### config.mk
export PLATFORM = ihp-sg13g2
export DESIGN_NAME = cluster_cmd_dispatch
export DESIGN_NICKNAME = d
export VERILOG_FILES = /design/src/rtl/cluster_cmd_dispatch_pkg.sv /design/src/rtl/cluster_cmd_dispatch_addr_calc.sv /design/src/rtl/cluster_cmd_dispatch.sv
export SDC_FILE = /design/constraint.sdc
export NUM_CORES = 1
export LEC_CHECK = 0
export BUFFER_PORTS_ARGS = -buffer_cell sg13g2_buf_2
export CAP_MARGIN = 20
export CORE_AREA = 20 20 355 258
export DETAILED_ROUTE_END_ITERATION = 12
export DIE_AREA = 0 0 375 278
export PLACE_DENSITY = 0.72
export SETUP_SLACK_MARGIN = 0.3
export SLEW_MARGIN = 20
export SYNTH_ARGS = -nofsm -noshare
export SYNTH_HDL_FRONTEND = slang
export SYNTH_HIERARCHICAL = 1
export SYNTH_SLANG_ARGS = --single-unit
export TNS_END_PERCENT = 20
### constraint.sdc
create_clock -name clk -period 13.3 [get_ports clk]
set_clock_uncertainty 0.2 [all_clocks]
set_input_delay 0.665 -clock clk [delete_from_list [all_inputs] [get_ports clk]]
set_output_delay 0.665 -clock clk [all_outputs]
set_load 0.1 [all_outputs]
### src/rtl/cluster_cmd_dispatch_pkg.sv
// Shared constants for the cluster command dispatcher.
// FSM encodings are gray-coded along the main visit path.
package cluster_cmd_dispatch_pkg;

  localparam int NCL       = 8;
  localparam int IDX_W     = 3;
  localparam int ROW_W     = 16;
  localparam int COL_W     = 14;
  localparam int COL_SHIFT = 6;
  localparam int TIMEOUT   = 31;
  localparam int TMO_W     = 5;

  localparam logic [2:0] S_IDLE  = 3'b000;
  localparam logic [2:0] S_SEL   = 3'b001;
  localparam logic [2:0] S_REQ   = 3'b011;
  localparam logic [2:0] S_WAIT  = 3'b010;
  localparam logic [2:0] S_ISSUE = 3'b110;
  localparam logic [2:0] S_DONE  = 3'b111;

  function automatic logic [IDX_W-1:0] idx_next(
    input logic [IDX_W-1:0] idx,
    input logic [IDX_W-1:0] num
  );
    return (idx == num) ? '0 : idx + 1'b1;
  endfunction

endpackage

### src/rtl/cluster_cmd_dispatch_addr_calc.sv
// Registered DDR byte address: base + row*stride + (col << COL_SHIFT).
// Sum wraps modulo 2^32.
module ddr_addr_calc
  import cluster_cmd_dispatch_pkg::*;
(
  input  logic             clk,
  input  logic             rst_n,
  input  logic             i_en,
  input  logic [31:0]      i_base,
  input  logic [15:0]      i_stride,
  input  logic [ROW_W-1:0] i_row,
  input  logic [COL_W-1:0] i_col,
  output logic [31:0]      o_addr
);

  logic [31:0] w_prod;
  logic [31:0] w_coff;
  logic [31:0] r_addr;

  assign w_prod = {16'b0, i_row} * {16'b0, i_stride};
  assign w_coff = {{(32-COL_W-COL_SHIFT){1'b0}}, i_col,
                   {COL_SHIFT{1'b0}}};

  always_ff @(posedge clk) begin
    if (!rst_n)
      r_addr <= '0;
    else if (i_en)
      r_addr <= i_base + w_prod + w_coff;
  end

  assign o_addr = r_addr;

endmodule

### src/rtl/cluster_cmd_dispatch.sv
// Round-robin sequencer: requests positions from clusters and
// issues one DDR command per answered request.
module cluster_cmd_dispatch
  import cluster_cmd_dispatch_pkg::*;
(
  input  logic                 clk,
  input  logic                 rst_n,
  input  logic                 channel_period_en,
  input  logic                 cfg_valid_i,
  input  logic [IDX_W-1:0]     cfg_cluster_num_i,
  input  logic [31:0]          cfg_base_addr_i,
  input  logic [15:0]          cfg_row_stride_i,
  input  logic [7:0]           cfg_burst_len_i,
  output logic [NCL-1:0]       cluster_req_o,
  input  logic [NCL-1:0]       cluster_request_allow_i,
  input  logic [NCL-1:0]       cluster_release_allow_i,
  input  logic [NCL*ROW_W-1:0] cluster_pos_row_i,
  input  logic [NCL*COL_W-1:0] cluster_pos_col_i,
  output logic                 cmd_valid_o,
  input  logic                 cmd_ready_i,
  output logic [31:0]          cmd_addr_o,
  output logic [7:0]           cmd_len_o,
  output logic [IDX_W-1:0]     cmd_cluster_id_o,
  output logic                 channel_done_o,
  output logic                 err_timeout_o
);

  logic [2:0]       r_state;
  logic [IDX_W-1:0] r_idx;
  logic [IDX_W-1:0] r_num;
  logic [31:0]      r_base;
  logic [15:0]      r_stride;
  logic [7:0]       r_len;
  logic [NCL-1:0]   r_rel;
  logic             r_relf;
  logic [TMO_W-1:0] r_tmo;
  logic             r_err;

  logic [ROW_W-1:0] w_rows [NCL];
  logic [COL_W-1:0] w_cols [NCL];
  logic [NCL-1:0]   w_act;
  logic [NCL-1:0]   w_rel;
  logic             w_all;
  logic             w_cap;
  logic [IDX_W-1:0] w_nxt;

  always_comb begin
    for (int i = 0; i < NCL; i++) begin
      w_rows[i] = cluster_pos_row_i[ROW_W*i +: ROW_W];
      w_cols[i] = cluster_pos_col_i[COL_W*i +: COL_W];
    end
  end

  // A slot is done if its calculator says so or its last command said so.
  assign w_act = 8'hFF >> (3'd7 - r_num);
  assign w_rel = cluster_release_allow_i | r_rel;
  assign w_all = &(w_rel | ~w_act);
  assign w_nxt = idx_next(r_idx, r_num);
  assign w_cap = (r_state == S_WAIT) &&
                 cluster_request_allow_i[r_idx];

  always_ff @(posedge clk) begin
    if (!rst_n) begin
      r_num    <= '0;
      r_base   <= '0;
      r_stride <= '0;
      r_len    <= '0;
    end else if (cfg_valid_i) begin
      r_num    <= cfg_cluster_num_i;
      r_base   <= cfg_base_addr_i;
      r_stride <= cfg_row_stride_i;
      r_len    <= cfg_burst_len_i;
    end
  end

  always_ff @(posedge clk) begin
    if (!rst_n || !channel_period_en) begin
      r_state <= S_IDLE;
      r_idx   <= '0;
      r_rel   <= '0;
      r_relf  <= 1'b0;
      r_tmo   <= '0;
      r_err   <= 1'b0;
    end else if (cfg_valid_i) begin
      r_state <= S_SEL;
      r_idx   <= '0;
      r_rel   <= '0;
      r_relf  <= 1'b0;
      r_tmo   <= '0;
      r_err   <= 1'b0;
    end else begin
      case (r_state)
        S_SEL: begin
          if (w_all)
            r_state <= S_DONE;
          else if (w_rel[r_idx])
            r_idx <= w_nxt;
          else
            r_state <= S_REQ;
        end
        S_REQ: begin
          r_tmo   <= '0;
          r_state <= S_WAIT;
        end
        S_WAIT: begin
          if (w_cap) begin
            r_relf  <= cluster_release_allow_i[r_idx];
            r_state <= S_ISSUE;
          end else if (r_tmo == TMO_W'(TIMEOUT)) begin
            r_err   <= 1'b1;
            r_idx   <= w_nxt;
            r_state <= S_SEL;
          end else begin
            r_tmo <= r_tmo + 1'b1;
          end
        end
        S_ISSUE: begin
          if (cmd_ready_i) begin
            if (r_relf)
              r_rel[r_idx] <= 1'b1;
            r_idx   <= w_nxt;
            r_state <= S_SEL;
          end
        end
        S_IDLE, S_DONE: r_state <= r_state;
        default: r_state <= S_IDLE;
      endcase
    end
  end

  ddr_addr_calc u_addr (
    .clk      (clk),
    .rst_n    (rst_n),
    .i_en     (w_cap),
    .i_base   (r_base),
    .i_stride (r_stride),
    .i_row    (w_rows[r_idx]),
    .i_col    (w_cols[r_idx]),
    .o_addr   (cmd_addr_o)
  );

  assign cluster_req_o = (r_state == S_REQ) ?
    ({{(NCL-1){1'b0}}, 1'b1} << r_idx) : '0;
  assign cmd_valid_o      = (r_state == S_ISSUE);
  assign channel_done_o   = (r_state == S_DONE);
  assign cmd_len_o        = r_len;
  assign cmd_cluster_id_o = r_idx;
  assign err_timeout_o    = r_err;

endmodule

==> flow_metrics.tcl, run 1 <==
set metrics [dict create \
    drt_pass1_iterations 6 \
    tapCellCount 0 \
    metal4WireLength_mm 3.86 \
    num_rows 62 \
    fin_crit_ns 6.91 \
    drc_errors 0 \
    cp-start-kind "flop" \
    io_pins 374 \
    vias_per_cell 6.24 \
    die_area_um2 104000 \
    antenna_found_initial 0 \
    cp_common_cell "a221oi_1" \
    coreArea_um2 78400 \
    reg2reg_to "u_addr/o_addr[30]" \
    cts_hold_buffers 0 \
    syn_inst 3015 \
    finalHoldViolCount 0 \
    final_util_pct 50.7 \
    drtIter0Drc 1478 \
    synth_seq_cells 112 \
    grt_max_degree 17 \
    powerDensity_nw_per_um2 42.5 \
    syn2layout_area_growth_pct 8.68 \
    relSlewSlack_pct 67.8 \
    fin_tns_setup_ns 0 \
    drv_fanout 1 \
    final_common_cell "nand2_1" \
    vias 21391 \
    rrSetupSlack_ns 6.39 \
    crit_arrival_ns 6.80 \
    finalCritPeriodShare_pct 51.9 \
    crit_type "flop to flop" \
    cts_resized 0 \
    grt_pass1_wl_mm 144 \
    failed_checks "max-fanout violations" \
    wl_metal2_mm 42.5 \
    yosysUniqueCellTypes 42 \
    drive_above_1_share_pct 12.2 \
    routedWlPerCell_um 28.4 \
    synth_ff_type "dfrbpq_1" \
    slowest_stage "nand4_1" \
    min_to "r_tmo[4]" \
    fmax_mhz 145 \
    hold_path.class "flop to flop" \
    cts.sinks 112 \
    place.port_buffers 373 \
    overflow 0 \
    outcome "finished, violations left" \
    initial_utilization_pct 46.6 \
    die_height_um 278 \
    postSynthAreaPerCell_um2 12.1 \
    first_global_vias 20957 \
    worstRegToRegCells 33 \
    gp_congestion 0.665 \
    num_antenna_cells 0 \
    ys_warn_count 4 \
    hold_depth 2 \
    die_width_um 375 \
    n_fill_cell 4820 \
    multi_input_area_um2 27500 \
    slowest_delay_ns 0.51 \
    regToRegStartpoint "cmd_cluster_id_o[2]" \
    clk_pin_slew_ns 0.03 \
    setup_viol 0 \
    clock_path_buffers 2 \
    worst_slew_pin_slew_ns 0.806 \
    ant_nets 0 \
    postCtsSetupBuffers 0 \
    drv_slew 0 \
    wl_metal3_mm 50.3 \
    register_area_um2 5490 \
    htreeDepth 4 \
    track_usage_pct 11.9 \
    cts_root_buf "buf_16" \
    end_kind "flop" \
    finalNetCount 3752 \
    routed_wl_mm 97.4 \
    power.leakage_nw 2580 \
    yosysSeqAreaShare_pct 15.0 \
    drv_cap 0 \
    min_from "r_tmo[4]" \
    critPathMaxFanout 8 \
    place_hpwl_mm 84.4 \
    syn_area_um2 36600 \
    cts_tree "done" \
    clk_latency_ns 0.24 \
    layout_common_cells "425 x nand2_1, 414 x xnor2_1, 373 x buf_2" \
    cts-buffers-inserted 17 \
    ir_drop_mv 4.14 \
    rsz0062_at_grt "no" \
    crit_required_ns 13.20 \
]
-- final cells by class --
class,instances,share of cell area (%)
Tie cell,112,2.05
Clock buffer,17,1.94
Multi-Input combinational cell,2543,69.1
Sequential cell,112,13.8
Timing Repair Buffer,561,11.9
Inverter,85,1.18
-- logic make-up after synthesis --
| family | share of synthesized area, % |
|---|---|
| compound gates | 18.2 |
| other cells | 0.0397 |
| buf+inv | 9.88 |
| flops | 15.0 |
| mux | 7.16 |
| simple gates | 28.3 |
| xor+xnor | 21.4 |
-- layer usage --
metal / share of wire (%) / up-vias / global-route usage [%]
Metal5: 0.79 / - / 0.120
Metal1: - / 10922 / -
Metal3: 52 / 663 / 22.7
Metal2: 44 / 9723 / 24.6
Metal4: 4.0 / 83 / 0.184
-- where the power goes --
group / internal [mW] / switching [mW] / total [mW]
combinational: 0.388 / 0.522 / 0.910
sequential: 0.470 / 0.0108 / 0.481
clock: 0.185 / 0.109 / 0.296
total: 1.04 / 0.642 / 1.69
-- critical path: cells and delay by family (launching register included) --
kind            cells  cell delay [ns]
compound gates     15             2.66
simple gates        7             1.41
flops               1             0.21
xor+xnor            5             1.06
buf+inv             6             1.20
-- cells in the mapped netlist, types with 25 or more instances --
cell,n,area (µm²)
nand2_1,425,3080
xnor2_1,414,6010
o21ai_1,241,2190
nor2_1,203,1470
and2_1,172,1560
a21oi_1,153,1390
buf_1,152,1100
a22oi_1,149,1620
xor2_1,126,1830
mux2_1,124,2250
dfrbpq_1,112,5490
inv_1,82,446
or2_1,77,699
nand4_1,69,751
nand2b_1,67,608
a21o_1,59,749
buf_8,48,1130
buf_2,45,408
a221oi_1,44,639
nor2b_1,41,372
nand3_1,39,354
nor3_1,31,281
buf_4,25,363
-- flip-flops by register name, indices dropped and copies added (netlist names) --
signal and count:
r_stride 16, r_state 3, r_tmo 5, r_base 32
u_addr/o_addr 32, cmd_cluster_id_o 3, err_timeout_o 1, r_rel 8
r_num 3, cmd_len_o 8, r_relf 1
-- worst max-delay path by stage --
stage	from	endpoint	slack [ns]	depth (start not counted)
5_1_grt	cmd_cluster_id_o[2]	u_addr/o_addr[30]	5.79	33
2_1_floorplan	cmd_cluster_id_o[2]	u_addr/o_addr[30]	7.92	39
3_5_place_dp	cmd_cluster_id_o[2]	u_addr/o_addr[30]	6.53	33
3_3_place_gp	cmd_cluster_id_o[2]	u_addr/o_addr[30]	6.77	33
6_report	cmd_cluster_id_o[2]	u_addr/o_addr[30]	6.39	33
4_1_cts	cmd_cluster_id_o[2]	u_addr/o_addr[30]	6.44	33
-- metrics by stage --
| step | std cells | setup slack (ns) | hold WS [ns] | cell area [µm²] | power [mW] |
|---|---|---|---|---|---|
| after CTS | 3430 | 6.44 | 0.0834 | 39700 | 1.69 |
| after floorplan | 3125 | 7.92 | 0.0604 | 37400 | 1.23 |
| after detailed placement | 3413 | 6.53 | 0.0752 | 39000 | 1.39 |
| final | 3430 | 6.39 | 0.0807 | 39700 | 1.69 |
| after global placement | 3413 | 6.77 | 0.0758 | 39000 | 1.37 |
| after global routing | 3430 | 5.79 | 0.0939 | 39700 | 1.81 |
(Power assumes the default switching activity.)
==> run 2: changes to the inputs <==
--- a/config.mk
+++ b/config.mk
@@ -10,7 +10,7 @@
 export CORE_AREA = 20 20 355 258
 export DETAILED_ROUTE_END_ITERATION = 12
 export DIE_AREA = 0 0 375 278
-export PLACE_DENSITY = 0.72
+export PLACE_DENSITY = 0.74
 export SETUP_SLACK_MARGIN = 0.3
 export SLEW_MARGIN = 20
 export SYNTH_ARGS = -nofsm -noshare
==> constraint.sdc (replaced) <==
create_clock -name clk -period 6.1 [get_ports clk]
set_clock_uncertainty 0.2 [all_clocks]
set_input_delay 0.305 -clock clk [delete_from_list [all_inputs] [get_ports clk]]
set_output_delay 0.305 -clock clk [all_outputs]
set_load 0.1 [all_outputs]
==> flow_metrics.tcl, run 2 (synthesized netlist as in run 1, its figures left out) <==
set metrics [dict create \
    die_width_um 375 \
    cp_common_cell "xnor2_1" \
    ir_drop_mv 3.83 \
    power.leakage_nw 2490 \
    min_from "r_rel[5]" \
    place.port_buffers 373 \
    critPathLaunch "cmd_cluster_id_o[1]" \
    wl_metal2_mm 43.7 \
    initial_utilization_pct 46.6 \
    final_util_pct 53.0 \
    die_area_um2 104000 \
    syn2layout_area_growth_pct 13.8 \
    hold_path.class "flop to flop" \
    layout_common_cells "431 x buf_2, 424 x nand2_1, 414 x xnor2_1" \
    wl_metal3_mm 49.8 \
    routedWlPerCell_um 27.4 \
    num_antenna_cells 0 \
    htreeDepth 4 \
    fin_tns_setup_ns 0 \
    metal4WireLength_mm 4.33 \
    drtIter0Drc 1324 \
    outcome "finished, violations left" \
    track_usage_pct 11.9 \
    rsz0062_at_grt "no" \
    register_area_um2 5490 \
    overflow 0 \
    first_global_vias 21318 \
    cp-start-kind "flop" \
    drv_slew 0 \
    failed_checks "max-fanout violations" \
    fin_crit_ns 5.60 \
    clk_latency_ns 0.25 \
    min_to "r_rel[5]" \
    drt_pass1_iterations 5 \
    drv_cap 0 \
    io_pins 374 \
    crit_required_ns 6.01 \
    hold_ws_ns 0.0864 \
    rrSetupSlack_ns 0.50 \
    cts_root_buf "buf_16" \
    relSlewSlack_pct 80.9 \
    finalNetCount 3951 \
    slowest_stage "a221oi_1" \
    place_hpwl_mm 84.1 \
    worst_slew_pin_slew_ns 0.479 \
    n_fill_cell 4707 \
    cts-buffers-inserted 17 \
    coreArea_um2 78400 \
    regToRegStartpoint "cmd_cluster_id_o[1]" \
    path_buf_inv 7 \
    slowest_delay_ns 0.30 \
    cts.sinks 112 \
    crit_arrival_ns 5.51 \
    ant_nets 0 \
    multi_input_area_um2 27500 \
    finalHoldViolCount 0 \
    critPathMaxFanout 8 \
    finalCritPeriodShare_pct 91.8 \
    setup_viol 0 \
    end_kind "flop" \
    vias_per_cell 6.10 \
    powerDensity_nw_per_um2 94.6 \
    drive_above_1_share_pct 14.3 \
    gp_congestion 0.658 \
    clk_pin_slew_ns 0.03 \
    drc_errors 0 \
    grt_pass1_wl_mm 145 \
    hold_depth 2 \
    die_height_um 278 \
    routed_wl_mm 99.3 \
    fmax_mhz 179 \
    cpLargestDelayFamily "compound AO/OA/AOI/OAI gates" \
    reg2reg_to "u_addr/o_addr[28]" \
    final_common_cell "buf_2" \
    clock_path_buffers 2 \
    num_rows 62 \
    vias 22154 \
    antenna_found_initial 0 \
    grt_max_degree 17 \
    crit_type "flop to flop" \
    cts_tree "done" \
    tapCellCount 0 \
    worstRegToRegCells 35 \
    drv_fanout 1 \
]
[run 2: cell count changes in the layout (fill, tap and decap cells not counted), sizes merged]
| cell | change |
|---|---|
| dlygate4sd3 | +6 |
| buf | +193 |
[run 2: how the worst max path moves through the flow]
stage	cells past startpoint	slack (ns)	endpoint
2_1_floorplan	39	0.72	u_addr/o_addr[30]
6_report	35	0.50	u_addr/o_addr[28]
3_5_place_dp	34	0.19	u_addr/o_addr[29]
4_1_cts	32	0.30	u_addr/o_addr[29]
3_3_place_gp	34	0.33	u_addr/o_addr[29]
5_1_grt	36	0.14	u_addr/o_addr[30]
[run 2: metal layers]
layer	vias up	track usage (%)	part of all wire [%]
Metal5	-	0.537	1.5
Metal4	72	0.229	4.4
Metal3	718	22.3	50
Metal2	10032	24.6	44
Metal1	11332	-	-
[run 2: power breakdown]
group	switching [mW]	total [mW]	internal (mW)
logic	1.23	2.24	1.01
clock network	0.236	0.640	0.403
registers	0.0240	1.05	1.03
[run 2: stage by stage]
stage,setup WS (ns),total power [mW],std cells,instance area (µm²)
after floorplan,0.720,2.69,3125,37400
after global placement,0.329,2.98,3464,39400
after detailed placement,0.189,3.02,3464,39400
after CTS,0.301,3.69,3518,40600
after global routing,0.144,4.19,3629,41600
final,0.503,3.93,3629,41600
[run 2: layout make-up]
cell class / instances / area share (%)
clock buffer: 17 / 1.85
inverter: 85 / 1.13
multi-input combinational: 2543 / 66.2
sequential: 112 / 13.2
tie: 112 / 1.95
timing repair buffer: 760 / 15.7
[run 2: tightest hold or removal path: cells and delay by family, from the launching register on]
kind | cells | cell delay (ns)
flops | 1 | 0.18
compound gates | 1 | 0.04
simple gates | 1 | 0.03
[run 2: repair_timing]
| item | CTS | global route |
|---|---|---|
| setup buffers | 31 | 111 |
| pin swaps | 27 | 98 |
| endpoints found under the setup margin | 6 | 7 |
| hold buffers | 6 | 0 |
| hold endpoints to repair | 6 | 0 |
| resized for setup | 10 | 51 |
==> run 3: changes to the inputs <==
--- a/config.mk
+++ b/config.mk
@@ -7,10 +7,10 @@
 export LEC_CHECK = 0
 export BUFFER_PORTS_ARGS = -buffer_cell sg13g2_buf_2
 export CAP_MARGIN = 20
-export CORE_AREA = 20 20 355 258
+export CORE_AREA = 20 20 479 344
 export DETAILED_ROUTE_END_ITERATION = 12
-export DIE_AREA = 0 0 375 278
-export PLACE_DENSITY = 0.74
+export DIE_AREA = 0 0 499 364
+export PLACE_DENSITY = 0.45
 export SETUP_SLACK_MARGIN = 0.3
 export SLEW_MARGIN = 20
 export SYNTH_ARGS = -nofsm -noshare
==> constraint.sdc (replaced) <==
create_clock -name clk -period 6.95 [get_ports clk]
set_clock_uncertainty 0.2 [all_clocks]
set_input_delay 0.695 -clock clk [delete_from_list [all_inputs] [get_ports clk]]
set_output_delay 0.695 -clock clk [all_outputs]
set_load 0.1 [all_outputs]
==> flow_metrics.tcl, run 3 (synthesized netlist as in run 1, its figures left out) <==
set metrics [dict create \
    outcome "finished, violations left" \
    failed_checks "max-fanout violations" \
    gp_congestion 0.606 \
    dpl_cell_area_um2 39200 \
    syn2layout_area_growth_pct 10.8 \
    crit_type "flop to flop" \
    worstRegToRegCells 35 \
    cts_hold_buffers 0 \
    cts-buffers-inserted 17 \
    critPathMaxFanout 8 \
    hold_path.class "flop to flop" \
    powerDensity_nw_per_um2 82.6 \
    io_pins 374 \
    cp-start-kind "flop" \
    cpLargestDelayFamily "buffers and inverters" \
    drv_slew 0 \
    fin_crit_ns 6.13 \
    finalNetCount 3830 \
    ir_drop_mv 4.34 \
    grt_pass1_wl_mm 159 \
    power.leakage_nw 6780 \
    final_common_cell "nand2_1" \
    fin_tns_setup_ns 0 \
    cts.sinks 112 \
    routedWlPerCell_um 31.7 \
    place_hpwl_mm 97.4 \
    critPathLaunch "cmd_cluster_id_o[2]" \
    tapCellCount 0 \
    htreeDepth 4 \
    finalCritPeriodShare_pct 88.3 \
    drv_fanout 1 \
    num_rows 85 \
    endpoint "u_addr/o_addr[29]" \
    slowest_stage "dfrbpq_1" \
    min_from "r_tmo[4]" \
    finalHoldViolCount 0 \
    vias 20969 \
    n_fill_cell 10453 \
    slowest_delay_ns 0.29 \
    relSlewSlack_pct 77.4 \
    fin_ws_ns 0.815 \
    cp_common_cell "xnor2_1" \
    reg2reg_to "u_addr/o_addr[29]" \
    vias_per_cell 5.98 \
    worst_slew_pin_slew_ns 0.568 \
    fmax_mhz 163 \
    path_buf_inv 9 \
    ant_nets 0 \
    coreArea_um2 147000 \
    initial_utilization_pct 24.8 \
    drv_cap 0 \
    cts_tree "done" \
    antenna_found_initial 0 \
    crit_arrival_ns 6.06 \
    crit_required_ns 6.88 \
    place.port_buffers 373 \
    track_usage_pct 7.76 \
    clk_latency_ns 0.25 \
    drc_errors 0 \
    die_height_um 364 \
    die_width_um 499 \
    num_antenna_cells 0 \
    dp_worst_setup_slack_ns 0.449 \
    regToRegStartpoint "cmd_cluster_id_o[2]" \
    layout_common_cells "425 x nand2_1, 414 x xnor2_1, 410 x buf_2" \
    drt_pass1_iterations 5 \
    design_area_um2 40500 \
    clk_pin_slew_ns 0.03 \
    routed_wl_mm 111 \
    die_area_um2 182000 \
    setup_viol 0 \
    crit_cells 35 \
    rsz0062_at_grt "no" \
    first_global_vias 21715 \
    grt_max_degree 17 \
    drtIter0Drc 879 \
    overflow 0 \
    rrSetupSlack_ns 0.82 \
    end_kind "flop" \
    cts_root_buf "buf_16" \
    clock_path_buffers 2 \
    drive_above_1_share_pct 13.7 \
]
==> run 3: cell types whose count changed in the layout (fill, tap and decap cells not counted), sizes merged <==
cell	change
dlygate4sd3	-6
buf	-115
==> run 3: per-layer routing <==
metal	track usage (%)	routed length [µm]	up-vias
Metal1	-	-	11088
Metal2	13.7	44300	9587
Metal3	16.8	64800	279
Metal4	0	1640	15
Metal5	0.0702	373	-
==> run 3: worst min-delay path by stage <==
stage,endpoint,slack (ns),depth (start not counted)
after detailed placement,r_tmo[4],0.07,2
after global routing,r_tmo[4],0.10,2
final,r_tmo[4],0.08,2
after global placement,r_tmo[4],0.08,2
after CTS,r_tmo[4],0.08,2
after floorplan,r_tmo[4],0.06,2
==> run 3: cell type report <==
cell class / count / area (µm²) / share of cell area, %
Inverter: 85 / 468 / 1.16
Clock buffer: 17 / 771 / 1.90
Sequential cell: 112 / 5490 / 13.5
Timing Repair Buffer: 639 / 5500 / 13.6
Multi-Input combinational cell: 2543 / 27500 / 67.8
Tie cell: 112 / 813 / 2.01
==> run 3: worst reg2reg max path: cells and delay by family, from the launching register on <==
family,cells,stage delay (ns)
AOI/OAI and AO/OA,8,1.20
xor gates and xnor gates,8,1.46
buffers and inverters,9,1.53
DFF,1,0.29
muxes,1,0.12
and+or+nand+nor,9,1.22
==> run 3: where the power goes <==
group          switching (mW)  internal (mW)  total (mW)
logic                    1.05          0.788        1.84
clock network           0.227          0.354       0.587
registers              0.0214          0.899       0.921
total                    1.30           2.04        3.35
==> run 3: through the flow <==
stage / cells / hold WS [ns] / utilization (%) / power, mW
after global routing: 3508 / 0.104 / 27.5 / 3.60
after detailed placement: 3438 / 0.0749 / 26.6 / 2.72
after floorplan: 3125 / 0.0604 / - / 2.36
after CTS: 3455 / 0.0823 / 27.1 / 3.32
final: 3508 / 0.0819 / 27.5 / 3.35
after global placement: 3438 / 0.0775 / 26.6 / 2.71
==> run 3: timing repair <==
item,CTS,global route
setup endpoints to repair,0,7
resized for setup,0,25
hold endpoints to repair,0,0
setup buffers,0,53
